## src/rtl/seq_event_log_if.sv

```systemverilog
`default_nettype none
// ============================================================================
// Module      : seq_event_log_if
// Description : Bundles the event-logger signals between the detector/display
//               side (master) and the logger itself (slave).
//               seq_det, max_tick, step : master -> slave
//               hex0..hex3, count, empty, full, overflow : slave -> master
// Revision    : 1.0 - initial release
// ============================================================================
interface seq_event_log_if;
  logic       seq_det;   // one-cycle pulse per detected sequence
  logic       max_tick;  // one-cycle pulse at the end of each LFSR period
  logic       step;      // debounced button level
  logic [3:0] hex0;      // head timestamp bits [3:0]
  logic [3:0] hex1;      // head timestamp bits [7:4]
  logic [3:0] hex2;      // head timestamp bits [11:8]
  logic [3:0] hex3;      // head timestamp bits [15:12]
  logic [4:0] count;     // stored entries
  logic       empty;
  logic       full;
  logic       overflow;  // sticky: a detection was dropped

  modport master (
    output seq_det, max_tick, step,
    input  hex0, hex1, hex2, hex3, count, empty, full, overflow
  );

  modport slave (
    input  seq_det, max_tick, step,
    output hex0, hex1, hex2, hex3, count, empty, full, overflow
  );
endinterface
`default_nettype wire

```

## src/rtl/seq_event_log.sv

```systemverilog
`default_nettype none
// ============================================================================
// Module      : seq_event_log
// Description : Timestamps sequence detections within the current LFSR period
//               and queues them in a small FIFO. The head entry is shown as
//               four hex digits; a rising edge on the step button pops it.
// Ports       : clk   - system clock
//               reset - synchronous, active-low reset
//               bus   - seq_event_log_if.slave (seq_det, max_tick, step in;
//                       hex0..hex3, count, empty, full, overflow out)
// Revision    : 1.0 - initial release
// ============================================================================
module seq_event_log #(
  parameter int DEPTH = 8,
  parameter int TS_W  = 16
) (
  input  wire             clk,
  input  wire             reset,
  seq_event_log_if.slave  bus
);

  localparam int         PTR_W   = (DEPTH > 1) ? $clog2(DEPTH) : 1;
  localparam logic [4:0] C_DEPTH = 5'(DEPTH);

  typedef enum logic [0:0] {
    S_IDLE    = 1'b0,
    S_PRESSED = 1'b1
  } step_state_t;

  logic [TS_W-1:0]  r_ts;
  logic [TS_W-1:0]  r_mem [DEPTH];
  logic [PTR_W-1:0] r_wr_ptr;
  logic [PTR_W-1:0] r_rd_ptr;
  logic [4:0]       r_count;
  logic             r_empty;
  logic             r_full;
  logic             r_overflow;
  logic [TS_W-1:0]  r_disp;
  step_state_t      r_state;

  logic w_pop_req;
  logic w_pop;
  logic w_push;

  // The pop request is decoded from the FSM state and the live button level,
  // so the FIFO pops on the very edge that moves the FSM to PRESSED.
  assign w_pop_req = (r_state == S_IDLE) && bus.step;
  assign w_pop     = w_pop_req && (r_count != 5'd0);
  // When full, a same-edge pop frees the slot the push needs.
  assign w_push    = bus.seq_det && ((r_count < C_DEPTH) || w_pop);

  // Step detector: one request per press, none while held.
  always_ff @(posedge clk) begin
    if (!reset) begin
      r_state <= S_IDLE;
    end else begin
      case (r_state)
        S_IDLE:    if (bus.step)  r_state <= S_PRESSED;
        S_PRESSED: if (!bus.step) r_state <= S_IDLE;
        default:   r_state <= S_IDLE;
      endcase
    end
  end

  // Position within the LFSR period; saturates rather than wrapping so a
  // missing max_tick shows up as 0xFFFF instead of a bogus small value.
  always_ff @(posedge clk) begin
    if (!reset) begin
      r_ts <= '0;
    end else if (bus.max_tick) begin
      r_ts <= '0;
    end else if (r_ts != {TS_W{1'b1}}) begin
      r_ts <= r_ts + TS_W'(1);
    end
  end

  // Storage needs no reset; count/pointers define what is valid.
  always_ff @(posedge clk) begin
    if (w_push) begin
      r_mem[r_wr_ptr] <= r_ts;
    end
  end

  always_ff @(posedge clk) begin
    if (!reset) begin
      r_wr_ptr   <= '0;
      r_rd_ptr   <= '0;
      r_count    <= 5'd0;
      r_empty    <= 1'b1;
      r_full     <= 1'b0;
      r_overflow <= 1'b0;
    end else begin
      if (w_push) r_wr_ptr <= r_wr_ptr + PTR_W'(1);
      if (w_pop)  r_rd_ptr <= r_rd_ptr + PTR_W'(1);

      case ({w_push, w_pop})
        2'b10: begin
          r_count <= r_count + 5'd1;
          r_empty <= 1'b0;
          r_full  <= (r_count + 5'd1 == C_DEPTH);
        end
        2'b01: begin
          r_count <= r_count - 5'd1;
          r_empty <= (r_count == 5'd1);
          r_full  <= 1'b0;
        end
        default: ;
      endcase

      if (bus.seq_det && !w_push) r_overflow <= 1'b1;
    end
  end

  // Display follows the head one edge behind the FIFO state.
  always_ff @(posedge clk) begin
    if (!reset) begin
      r_disp <= '0;
    end else if (r_count == 5'd0) begin
      r_disp <= '0;
    end else begin
      r_disp <= r_mem[r_rd_ptr];
    end
  end

  assign bus.hex0     = r_disp[3:0];
  assign bus.hex1     = r_disp[7:4];
  assign bus.hex2     = r_disp[11:8];
  assign bus.hex3     = r_disp[15:12];
  assign bus.count    = r_count;
  assign bus.empty    = r_empty;
  assign bus.full     = r_full;
  assign bus.overflow = r_overflow;

endmodule
`default_nettype wire

```

## src/flat_wrapper.sv

```systemverilog
// flat-port wrapper written by rule: the top's interface ports become plain ports
module seq_event_log_flat 
#(
  parameter int DEPTH = 8,
  parameter int TS_W  = 16
)
  (clk, reset, bus_seq_det, bus_max_tick, bus_step, bus_hex0, bus_hex1, bus_hex2, bus_hex3, bus_count, bus_empty, bus_full, bus_overflow);
  seq_event_log_if bus_i ();
  input  wire clk;
  input  wire reset;
  input wire logic [$bits(bus_i.seq_det)-1:0] bus_seq_det;
  input wire logic [$bits(bus_i.max_tick)-1:0] bus_max_tick;
  input wire logic [$bits(bus_i.step)-1:0] bus_step;
  output wire logic [$bits(bus_i.hex0)-1:0] bus_hex0;
  output wire logic [$bits(bus_i.hex1)-1:0] bus_hex1;
  output wire logic [$bits(bus_i.hex2)-1:0] bus_hex2;
  output wire logic [$bits(bus_i.hex3)-1:0] bus_hex3;
  output wire logic [$bits(bus_i.count)-1:0] bus_count;
  output wire logic [$bits(bus_i.empty)-1:0] bus_empty;
  output wire logic [$bits(bus_i.full)-1:0] bus_full;
  output wire logic [$bits(bus_i.overflow)-1:0] bus_overflow;
  assign bus_i.seq_det = bus_seq_det;
  assign bus_i.max_tick = bus_max_tick;
  assign bus_i.step = bus_step;
  assign bus_hex0 = bus_i.hex0;
  assign bus_hex1 = bus_i.hex1;
  assign bus_hex2 = bus_i.hex2;
  assign bus_hex3 = bus_i.hex3;
  assign bus_count = bus_i.count;
  assign bus_empty = bus_i.empty;
  assign bus_full = bus_i.full;
  assign bus_overflow = bus_i.overflow;
  seq_event_log #(.DEPTH(DEPTH), .TS_W(TS_W)) u_core (.clk(clk), .reset(reset), .bus(bus_i));
endmodule
```

## config.mk

```make
export PLATFORM = ihp-sg13g2
export DESIGN_NAME = seq_event_log_flat
export DESIGN_NICKNAME = d
export VERILOG_FILES = /design/src/rtl/seq_event_log_if.sv /design/src/rtl/seq_event_log.sv /design/src/flat_wrapper.sv
export SDC_FILE = /design/constraint.sdc
export NUM_CORES = 1
export LEC_CHECK = 0
export BUFFER_PORTS_ARGS = -buffer_cell sg13g2_buf_2
export CELL_PAD_IN_SITES_DETAIL_PLACEMENT = 1
export CELL_PAD_IN_SITES_GLOBAL_PLACEMENT = 1
export CORE_MARGIN = 25
export CORE_UTILIZATION = 30
export CTS_CLUSTER_DIAMETER = 30
export CTS_CLUSTER_SIZE = 5
export DETAILED_ROUTE_END_ITERATION = 8
export PLACE_DENSITY_LB_ADDON = 0.1
export RECOVER_POWER = 100
export SETUP_SLACK_MARGIN = 0.15
export SLEW_MARGIN = 25
export SYNTH_ARGS = -nofsm -noshare
export SYNTH_HDL_FRONTEND = slang
export SYNTH_SLANG_ARGS = --single-unit
```

## constraint.sdc

```tcl
create_clock -name clk -period 1.55 [get_ports clk]
set_clock_uncertainty 0.05 [all_clocks]
set_input_delay 0.2325 -clock clk [delete_from_list [all_inputs] [get_ports clk]]
set_output_delay 0.2325 -clock clk [all_outputs]
set_load 0.01 [all_outputs]
```

**Yosys cells after proc, flatten, opt, wreduce, memory -nomap -nowiden**

Memory sizes are Yosys's and may differ from the RTL's. A register that Yosys moved wholly into a read port is not among the register bits.
Cells that the tools add are included.

- Register bits: 31
- Bits in latches: 0
- Bits in writable memories: 128
- ROM bits: 0
- Input port bits: 5
- Output and inout bits: 24
- Word-level logic and storage cells: 39
- Memories: 1

- $add $sub $neg: 5
- Multiply operators: 0
- Div/mod/pow operators: 0
- Order comparisons: 1
- Equal/unequal tests: 5
- Shift-type cells: 0
- Muxes and demuxes: 6
- Bitwise gates (word level): 2
- Reductions and logical operators: 11

Memory list:

| memory | depth | bits a word | read ports | clocked after memory_dff | write ports | line | RTL |
|---|---|---|---|---|---|---|---|
| u_core.r_mem | 8 | 16 | 1 | 1 | 1 | seq_event_log.sv:31 | `logic [TS_W-1:0] r_mem [DEPTH];` |

Operators with widths:

| operator | count |
|---|---|
| $add A16 B1 Y16 const B | 1 |
| $ne A16 B16 Y1 const B | 1 |
| $pmux W5 S2 | 1 |
| $add A3 B1 Y3 const B | 2 |
| $add A5 B1 Y5 const B | 1 |
| $eq A5 B1 Y1 const B | 1 |
| $eq A5 B4 Y1 const B | 1 |
| $logic_not A5 Y1 | 1 |
| $lt A5 B4 Y1 const B | 1 |
| $reduce_bool A5 Y1 | 1 |
| $sub A5 B1 Y5 const B | 1 |
| $logic_and A1 B1 Y1 | 4 |
| $pmux W1 S2 | 2 |
| $reduce_or A2 Y1 | 2 |
| $mux W1 | 3 |
| $eq A2 B1 Y1 const B | 1 |
| $eq A2 B2 Y1 const B | 1 |
| $not A1 Y1 | 2 |
| $reduce_bool A2 Y1 | 1 |
| $logic_not A1 Y1 | 1 |
| $logic_or A1 B1 Y1 | 1 |

**Depth between registers and ports, before layout**

Gate-level depths: netlist (run 1).

- Word-level depth: 7
- Gate-level depth with buffers: 7
- Mapped depth without buffers: 4

**Worst setup path before layout (run 1)**

OpenSTA, ideal clock, no wires.

- Kind: input to register
- Start: input port bus_step
- End: memory u_core.r_mem[0][6]
- Library setup time: 0.122 ns
- Arrival: 1.023 ns
- Required time: 1.378 ns
- Setup slack: 0.355 ns
- Cell stages on the path: 6
- Path buffers: 2
- Path through: nor2b_2 -> o21ai_1 -> nor4_2 -> buf_4 -> buf_8 -> mux2_1

- Cells in the longest elaborated chain, start to end: 6

RTL lines:

| item | line | RTL |
|---|---|---|
| start: declaration | flat_wrapper.sv:13 | `input wire logic [$bits(bus_i.step)-1:0] bus_step;` |
| $logic_and A1 B1 Y1 | seq_event_log.sv:47 | `assign w_pop_req = (r_state == S_IDLE) && bus.step;` |
| $logic_and A1 B1 Y1 | seq_event_log.sv:48 | `assign w_pop = w_pop_req && (r_count != 5'd0);` |
| $logic_or A1 B1 Y1 | seq_event_log.sv:50 | `assign w_push = bus.seq_det && ((r_count < C_DEPTH) \|\| w_pop);` |
| $logic_and A1 B1 Y1 | seq_event_log.sv:50 |  |
| $mux W1 | seq_event_log.sv:79 | `if (w_push) begin` |
| $mux W1 (not written as such) | seq_event_log.sv:80 | `r_mem[r_wr_ptr] <= r_ts;` |
| end: declaration | seq_event_log.sv:31 |  |

No other way between the ends.

**Final worst setup path (run 1)**

- Start: register u_core.r_count[4], in the netlist u_core.bus.count[4]
- End: memory u_core.r_mem[0][4]

- Cells in the longest elaborated chain, start to end: 6
- Elaborated cells between the ends (all ways): 7
- Those cells by class: order compare (1); mux (2); reduce/logical (4)

RTL lines:

| item | line | RTL |
|---|---|---|
| start: declaration | seq_event_log.sv:34 | `logic [4:0] r_count;` |
| start signal: assignment | seq_event_log.sv:98 | `r_count <= r_count + 5'd1;` |
| start signal: assignment | seq_event_log.sv:103 | `r_count <= r_count - 5'd1;` |
| branches (longest 2 deep; another with $lt A5 B4 Y1) | - |  |
| $logic_or A1 B1 Y1 (*) | seq_event_log.sv:50 |  |
| $logic_and A1 B1 Y1 (*) | seq_event_log.sv:50 |  |
| $mux W1 (*) | seq_event_log.sv:79 |  |
| $mux W1 (not written as such) (*) | seq_event_log.sv:80 |  |

Every way passes the cells marked *.

==> Flow_metrics.wiki, run 1 <==
{| class="wikitable"
! Metric !! Value
|-
| Clock transition at path regs || 30 ps
|-
| Final worst-path setup slack || 197.9 ps
|-
| Total setup violations reported at the end of the flow || 0
|-
| Post-Synthesis Mean Instance Area || approximately 25 sq um
|-
| Violated checks || fanout limit
|-
| Setup crit start kind || flip-flop
|-
| Number of sinks handled by clock tree synthesis || 175
|-
| Max Fclk || 0.7396 GHz
|-
| Slew at the pin with the worst max-slew slack || 413.8 ps
|-
| Number of fill cells in the layout || 3183
|-
| Share of the clock period used by the worst path after layout || 87.23%
|-
| Largest fanout on the critical path || 6
|-
| Antenna diode instance count || 0
|-
| CP Capture Type || flip-flop
|-
| Effective utilization at floorplan || 30.35%
|-
| Ratio of total power to cell area || 637.3 nW/um^2
|-
| Global-route usage over all layers || 5.171%
|-
| Total number of vias || 5032
|-
| Antenna violations before repair || 0
|-
| Min Tclk post-route || 1352 ps
|-
| Post-layout nets || 886
|-
| Number of global-route vias before repair || 5712
|-
| Die X-Extent || 271.3 microns
|-
| Start-to-end type of the worst setup path || reg2reg
|-
| Setup repair after global routing missed its margin || yes
|-
| GPL Wtd Cong || 0.4702
|-
| Pins over their fanout limit || 1
|-
| Headroom to the max-slew limit || 83.50%
|-
| Result of the run || complete, but fails checks
|-
| Detail-routed net length per standard cell || 31.29 microns
|-
| Combined area of the multi-input logic cells || ~5400 sq um
|-
| Clock Tree Buf Depth || 3
|-
| Root Buffer || buf_8
|-
| Req. time, crit path || 1750 ps
|-
| Number of standard cells after synthesis || 593
|-
| Post-synthesis sequential area ratio || about three fifths
|-
| Remaining global-route overflow || 0
|-
| Total core area || 48410 sq um
|-
| Area enclosed by the die boundary || 73600 sq um
|-
| CP Data Arrival Time || 1550 ps
|-
| Setup slack after placement || 57.69 ps
|-
| Warning count from the yosys run || 1
|-
| DRT iter0 DRCs || 162
|-
| TritonCTS clock tree || done
|-
| Insertion delay to the later sink of the worst-skew pair || 380 ps
|-
| Number of max-slew violations in the final report || 0
|-
| Hold Path Class || in2reg
|-
| Final hold viol count || 0
|-
| Wire length reported by the detailed router || 27970 microns
|-
| Vert. Die Dim || 271.3 microns
|-
| Number of iterations in the first detailed-routing pass || 4
|-
| Placed wire-length estimate || around 20000 microns
|-
| Setup_tns || 0 ps
|-
| Tapcells || 0
|-
| Level count of the clock H-tree || 5
|-
| Detail Route Antenna Nets || 0
|-
| Number of placement rows || 58
|-
| Count of pins on the block boundary || 29
|-
| Combined area of all synthesized cells || 14690 sq um
|-
| Maximum vdd ir drop || 10040 uV
|-
| Leakage power total || 1942 nW
|-
| Pin count of the biggest net entering global routing || 17
|-
| Share of layout cells above drive strength 1 || under 10%
|-
| Sequential cell area || roughly 8600 sq um
|-
| Num CTS Buffers || 49
|-
| Post-DR vias/cell || around 5.6
|-
| DR DRC count || 0
|-
| Synth Register Bits || 175
|-
| Distinct cells, synth || 36
|-
| Relative area change from synthesis to final layout || 21.91%
|-
| First-pass GRT wire length || ~43000 microns
|-
| Max capacitance violation total || 0
|-
| Buffers added on ports || 28
|}
==> timing repair <==
item	4_1_cts	5_1_grt
pin swaps	1	7
setup buffers	1	17
hold endpoints to repair	1	0
gates resized for setup	0	15
setup endpoints to repair	55	111
hold buffers	1	0
==> final timing paths <==
kind         slack, ps  cells past startpoint           startpoint             endpoint
max                200                      6  u_core.bus.count[4]   u_core.r_mem[0][4]
min                170                      3                reset   u_core.r_wr_ptr[1]
max reg2reg        200                      6  u_core.bus.count[4]   u_core.r_mem[0][4]
min reg2reg        250                      2  u_core.bus.overflow  u_core.bus.overflow
==> layout make-up <==
type	count	share of cell area [%]
clock buffer	49	8.398
tie	175	7.091
clock inverter	15	0.4559
timing repair buffer	121	5.734
sequential	175	47.87
inverter	11	0.3444
multi-input combinational	348	30.11
==> sequential cells by signal (all words and copies together), names as in the netlist <==
register,count
u_core.r_wr_ptr,3
u_core.r_ts,16
u_core.bus.empty,1
u_core.r_state,1
u_core.r_rd_ptr,3
u_core.r_mem,128
u_core.bus.count,5
u_core.r_disp,16
u_core.bus.full,1
u_core.bus.overflow,1
==> cells by family after synthesis <==
group | share of synthesized area [%]
other cells | 0.04940
flops | 58.36
xor+xnor | 0.2964
compound gates | 3.618
mux | 24.85
simple gates | 7.991
buf+inv | 4.841
==> cell usage after synthesis <==
cell type	instances	area share, %
xnor2_1	3	0.30
nand2b_1	3	0.19
buf_4	11	1.1
buf_1	29	1.4
tiehi	1	0.049
nor3_1	6	0.37
inv_2	1	0.049
nor2b_1	1	0.062
a21oi_2	1	0.099
nor2_1	17	0.84
mux4_1	32	8.3
nand3b_1	1	0.086
or2_1	3	0.19
nand3_1	10	0.62
buf_8	8	1.3
mux2_1	134	17
dfrbpq_1	175	58
nand4_1	12	0.89
nand2_2	1	0.074
buf_2	10	0.62
a21oi_1	36	2.2
nor3_2	1	0.11
and4_1	3	0.30
nor4_2	5	0.74
a22oi_1	1	0.074
or3_1	2	0.17
o21ai_1	11	0.68
inv_1	10	0.37
and3_1	5	0.43
a21o_1	4	0.35
a221oi_1	2	0.20
nor2b_2	1	0.086
nand2_1	38	1.9
nor2_2	1	0.074
and2_1	12	0.74
nor4_1	2	0.15
==> cell usage in the layout, fill, tap and decap left out, drive strengths merged, types with 4 or more instances in the layout <==
cell,netlist,layout
dfrbpq,175,175
nor4,7,7
tiehi,1,175
buf,58,169
a21o,4,4
mux2,134,134
inv,11,26
o21ai,11,11
mux4,32,32
nor2,18,18
a21oi,37,37
and3,5,5
nor3,7,7
nand2,39,39
nand4,12,12
and2,12,12
nand3,10,10
==> worst max-delay path: stages, from the launching register on <==
cell      delay [ps]
dfrbpq_1         200
nor2_2           110
o21ai_1           70
buf_1            140
nor4_2           170
buf_1            260
mux2_1           210
==> routing by layer <==
| layer | track usage [%] | wire [microns] | vias up |
|---|---|---|---|
| Metal5 | 0 | 0 | - |
| Metal4 | 0 | 108 | 0 |
| Metal3 | 8.834 | 13200 | 16 |
| Metal2 | 12.16 | 14670 | 2297 |
| Metal1 | - | - | 2719 |
==> report_power, final <==
part           total (mW)  internal [mW]  switching, mW
clock network        4.61           3.09           1.51
registers            6.25           6.21         0.0422
logic               0.557          0.316          0.240
==> stage by stage <==
step	power, mW	instance area (sq um)	hold WS [ps]	instances	util [%]
after detailed placement	6.859	16220	238.8	811	33.50
after global routing	11.77	17910	162.8	894	37.00
final	11.41	17910	173.8	894	37.00
after global placement	6.853	16220	243.5	811	33.50
after CTS	11.50	17830	155.4	877	36.84
after floorplan	6.750	15950	239.8	767	-
Note: power is estimated with default switching activity, not from simulation.
==> run 2: changes to the inputs <==
--- a/config.mk
+++ b/config.mk
@@ -5,6 +5,7 @@
 export SDC_FILE = /design/constraint.sdc
 export NUM_CORES = 1
 export LEC_CHECK = 0
+export ABC_AREA = 1
 export BUFFER_PORTS_ARGS = -buffer_cell sg13g2_buf_2
 export CELL_PAD_IN_SITES_DETAIL_PLACEMENT = 1
 export CELL_PAD_IN_SITES_GLOBAL_PLACEMENT = 1
==> run 2 against run 1 <==
  * The run still ends with fanout limit unresolved
  * Final cell count rose by 31%
  * Sequential share of layout area fell by 0.57 points
  * Flip-flop and latch count did not move
  * Utilization rose by 1.6 points
  * Worst hold slack got worse by 150 ps
  * Critical path depth rose by 4
  * Clock-buffer cell count did not move
  * First-iteration DRC count rose by 44%
  * Synthesized cell count rose by 38%
  * Highest routed layer unchanged
  * Worst setup slack got worse by 120 ps
  * Wire length rose by 10%
==> Flow_metrics.wiki, run 2 <==
{| class="wikitable"
! Metric !! Value
|-
| Result of the run || complete, but fails checks
|-
| Violated checks || fanout limit
|-
| Headroom to the max-slew limit || 88.84%
|-
| Hold Path Class || in2reg
|-
| Root Buffer || buf_8
|-
| Prevailing post-synth register cell || dfrbpq_1
|-
| Synth Register Bits || 175
|-
| Slew at the pin with the worst max-slew slack || 279.9 ps
|-
| Effective utilization at floorplan || between 30% and 40%
|-
| Min Tclk post-route || 1472 ps
|-
| Number of sinks handled by clock tree synthesis || between 150 and 200
|-
| Cell-by-cell trace of the critical path || buf_1 > nand2_2 > nor2b_2 > nand3_1 > nor3_1 > nand3_1 > nor3_2 > nor3_1 > nor2b_1 > nor2_2
|-
| Setup repair after global routing missed its margin || yes
|-
| Vert. Die Dim || ~270 microns
|-
| Leakage power total || 1791 nW
|-
| Clock transition at path regs || 30 ps
|-
| Total core area || ~47000 sq um
|-
| Slowest CP cell || nand3_1
|-
| TritonCTS clock tree || done
|-
| Final hold viol count || 0
|-
| Distinct cells, synth || 31
|-
| Level count of the clock H-tree || 5
|-
| Pins over their fanout limit || 1
|-
| Insertion delay to the later sink of the worst-skew pair || 380 ps
|-
| Total setup violations reported at the end of the flow || 0
|-
| Max capacitance violation total || 0
|-
| DRT iter0 DRCs || between 200 and 250
|-
| Post-Synthesis Mean Instance Area || 17.51 sq um
|-
| Number of max-slew violations in the final report || 0
|-
| Setup crit start kind || flip-flop
|-
| Share of the clock period used by the worst path after layout || 94.97%
|-
| Placed Cells || roughly 1100
|-
| Category of cells accounting for the largest share of critical-path delay || simple AND/OR/NAND/NOR gates
|-
| Combined buffer and inverter count along the critical path || 1
|-
| Total power || ~11 mW
|-
| Number of placement rows || 57
|-
| DR DRC count || 0
|-
| Area enclosed by the die boundary || 72170 sq um
|-
| Antenna diode instance count || 0
|-
| Antenna violations before repair || 0
|-
| Placed wire-length estimate || around 22000 microns
|-
| Req. time, crit path || 1770 ps
|-
| Ratio of total power to cell area || 629.1 nW/um^2
|-
| Global-route usage over all layers || 5.765%
|-
| CP Data Arrival Time || 1690 ps
|-
| Post-synth top cells || dfrbpq_1 (175), nand2_1 (169), o21ai_1 (154)
|-
| Longest individual stage delay on the worst path || ~250 ps
|-
| Buffers added on ports || 28
|-
| Detail Route Antenna Nets || 0
|-
| Final core utilization || 38.62%
|-
| Num CTS Buffers || 49
|-
| Flip-flop count of the largest register, all copies and words added || 128
|-
| Relative area change from synthesis to final layout || 26.45%
|-
| Count of pins on the block boundary || 29
|-
| CP Capture Type || flip-flop
|-
| Number of fill cells in the layout || 3280
|-
| Warning count from the yosys run || 1
|-
| Register bank with the most flops || u_core.r_mem
|-
| Tapcells || 0
|-
| Total number of vias || 6257
|-
| Combined area of all synthesized cells || 14340 sq um
|-
| Number of standard cells after synthesis || 819
|-
| Wire length reported by the detailed router || 30860 microns
|-
| Max Fclk || 0.6793 GHz
|-
| Pin count of the biggest net entering global routing || 17
|-
| Leading cell type in the layout, fill and taps excluded || tiehi
|-
| Largest fanout on the critical path || 3
|-
| Number of global-route vias before repair || 6949
|-
| Area of all placed cells without fillers || 18130 sq um
|-
| GPL Wtd Cong || 0.4722
|-
| Post-layout nets || 1162
|-
| Start-to-end type of the worst setup path || reg2reg
|-
| Share of layout cells above drive strength 1 || about an eighth
|-
| Leading area contributor after synthesis || dfrbpq_1
|-
| Portion of synthesized cell area occupied by the leading cell type || between 50% and 60%
|-
| Setup_tns || 0 ps
|-
| Post-Layout Cell Count || between 1000 and 1500
|-
| Commonest cells after routing, fill and taps aside || tiehi (175), dfrbpq_1 (173), nand2_1 (166), o21ai_1 (154), buf_1 (117)
|-
| Number of iterations in the first detailed-routing pass || 4
|-
| DP Area || 16140 sq um
|-
| Biggest registers after layout || u_core.r_mem x128, u_core.r_disp x16, u_core.r_ts x16
|-
| Die X-Extent || around 270 microns
|-
| Clock Tree Buf Depth || 3
|-
| First-pass GRT wire length || 47430 microns
|-
| Remaining global-route overflow || 0
|-
| Post-synthesis sequential area ratio || 59.78%
|-
| Detail-routed net length per standard cell || 26.37 microns
|-
| Most frequent cell after synthesis || dfrbpq_1
|-
| Maximum vdd ir drop || 13870 uV
|-
| Ranking of synthesized cells by area || dfrbpq_1 (60%), o21ai_1 (9.7%), nand2_1 (8.6%), a21oi_1 (2.0%), a221oi_1 (2.0%)
|-
| Post-DR vias/cell || 5.348
|}
==> run 2: logic make-up after synthesis <==
logic type / share of synthesized area [%]
other: 0.05061
muxes: 1.645
buffers and inverters: 5.314
AOI/OAI and AO/OA: 15.10
and+or+nand+nor: 18.00
xor gates and xnor gates: 0.1012
DFF: 59.78
==> run 2: power by group <==
part	switching, mW	internal, mW	total (mW)
Clock	1.52	3.09	4.62
Combinational	0.350	0.168	0.518
Sequential	0.0392	6.23	6.27
==> run 2: final cells by class <==
type	count	area, sq um	area share, %
flip-flops and latches	175	8577	47.29
multi-input cells	547	5030	27.73
clock buffers	49	1504	8.294
repair buffers	165	1424	7.854
clock inverters	15	81.65	0.4502
inverters	44	248.6	1.371
tie cells	175	1270	7.004
==> run 2: worst paths after layout <==
path / endpoint / startpoint / slack [ps] / cells past startpoint
max: u_core.r_ts[8] / u_core.r_ts[0] / 80 / 10
min: u_core.bus.overflow / bus_seq_det / 20 / 3
max reg2reg: u_core.r_ts[8] / u_core.r_ts[0] / 80 / 10
min reg2reg: u_core.bus.count[4] / u_core.bus.count[4] / 230 / 2
==> run 2: repair_timing <==
action / 4_1_cts / 5_1_grt
hold buffers: 1 / 0
endpoints found under the hold margin: 1 / 0
gates resized for setup: 9 / 34
setup endpoints to repair: 55 / 129
setup buffers: 25 / 14
pin swaps: 5 / 14
cloned: 0 / 0
==> run 2: per-layer routing <==
layer	vias to the layer above	GRT usage (%)	routed length (microns)
Metal1	3424	-	-
Metal4	0	0	543
Metal2	2790	13.02	15480
Metal3	43	10.28	14840
Metal5	-	0	0
==> run 2: worst register-to-register path, stage by stage (launching register included) <==
cell	delay [ps]
dfrbpq_2	190
buf_1	90
nand2_2	60
nor2b_2	70
nand3_1	110
nor3_1	230
nand3_1	250
nor3_2	120
nor3_1	80
nor2b_1	80
nor2_2	40
==> run 2: metrics by stage <==
step,hold WS [ps],worst slack (ps)
global placement,227.5,66.18
detailed placement,230.8,38.62
floorplan,215.4,329.7
CTS,1.806,146.8
global route,35.78,32.63
finish,23.61,77.92
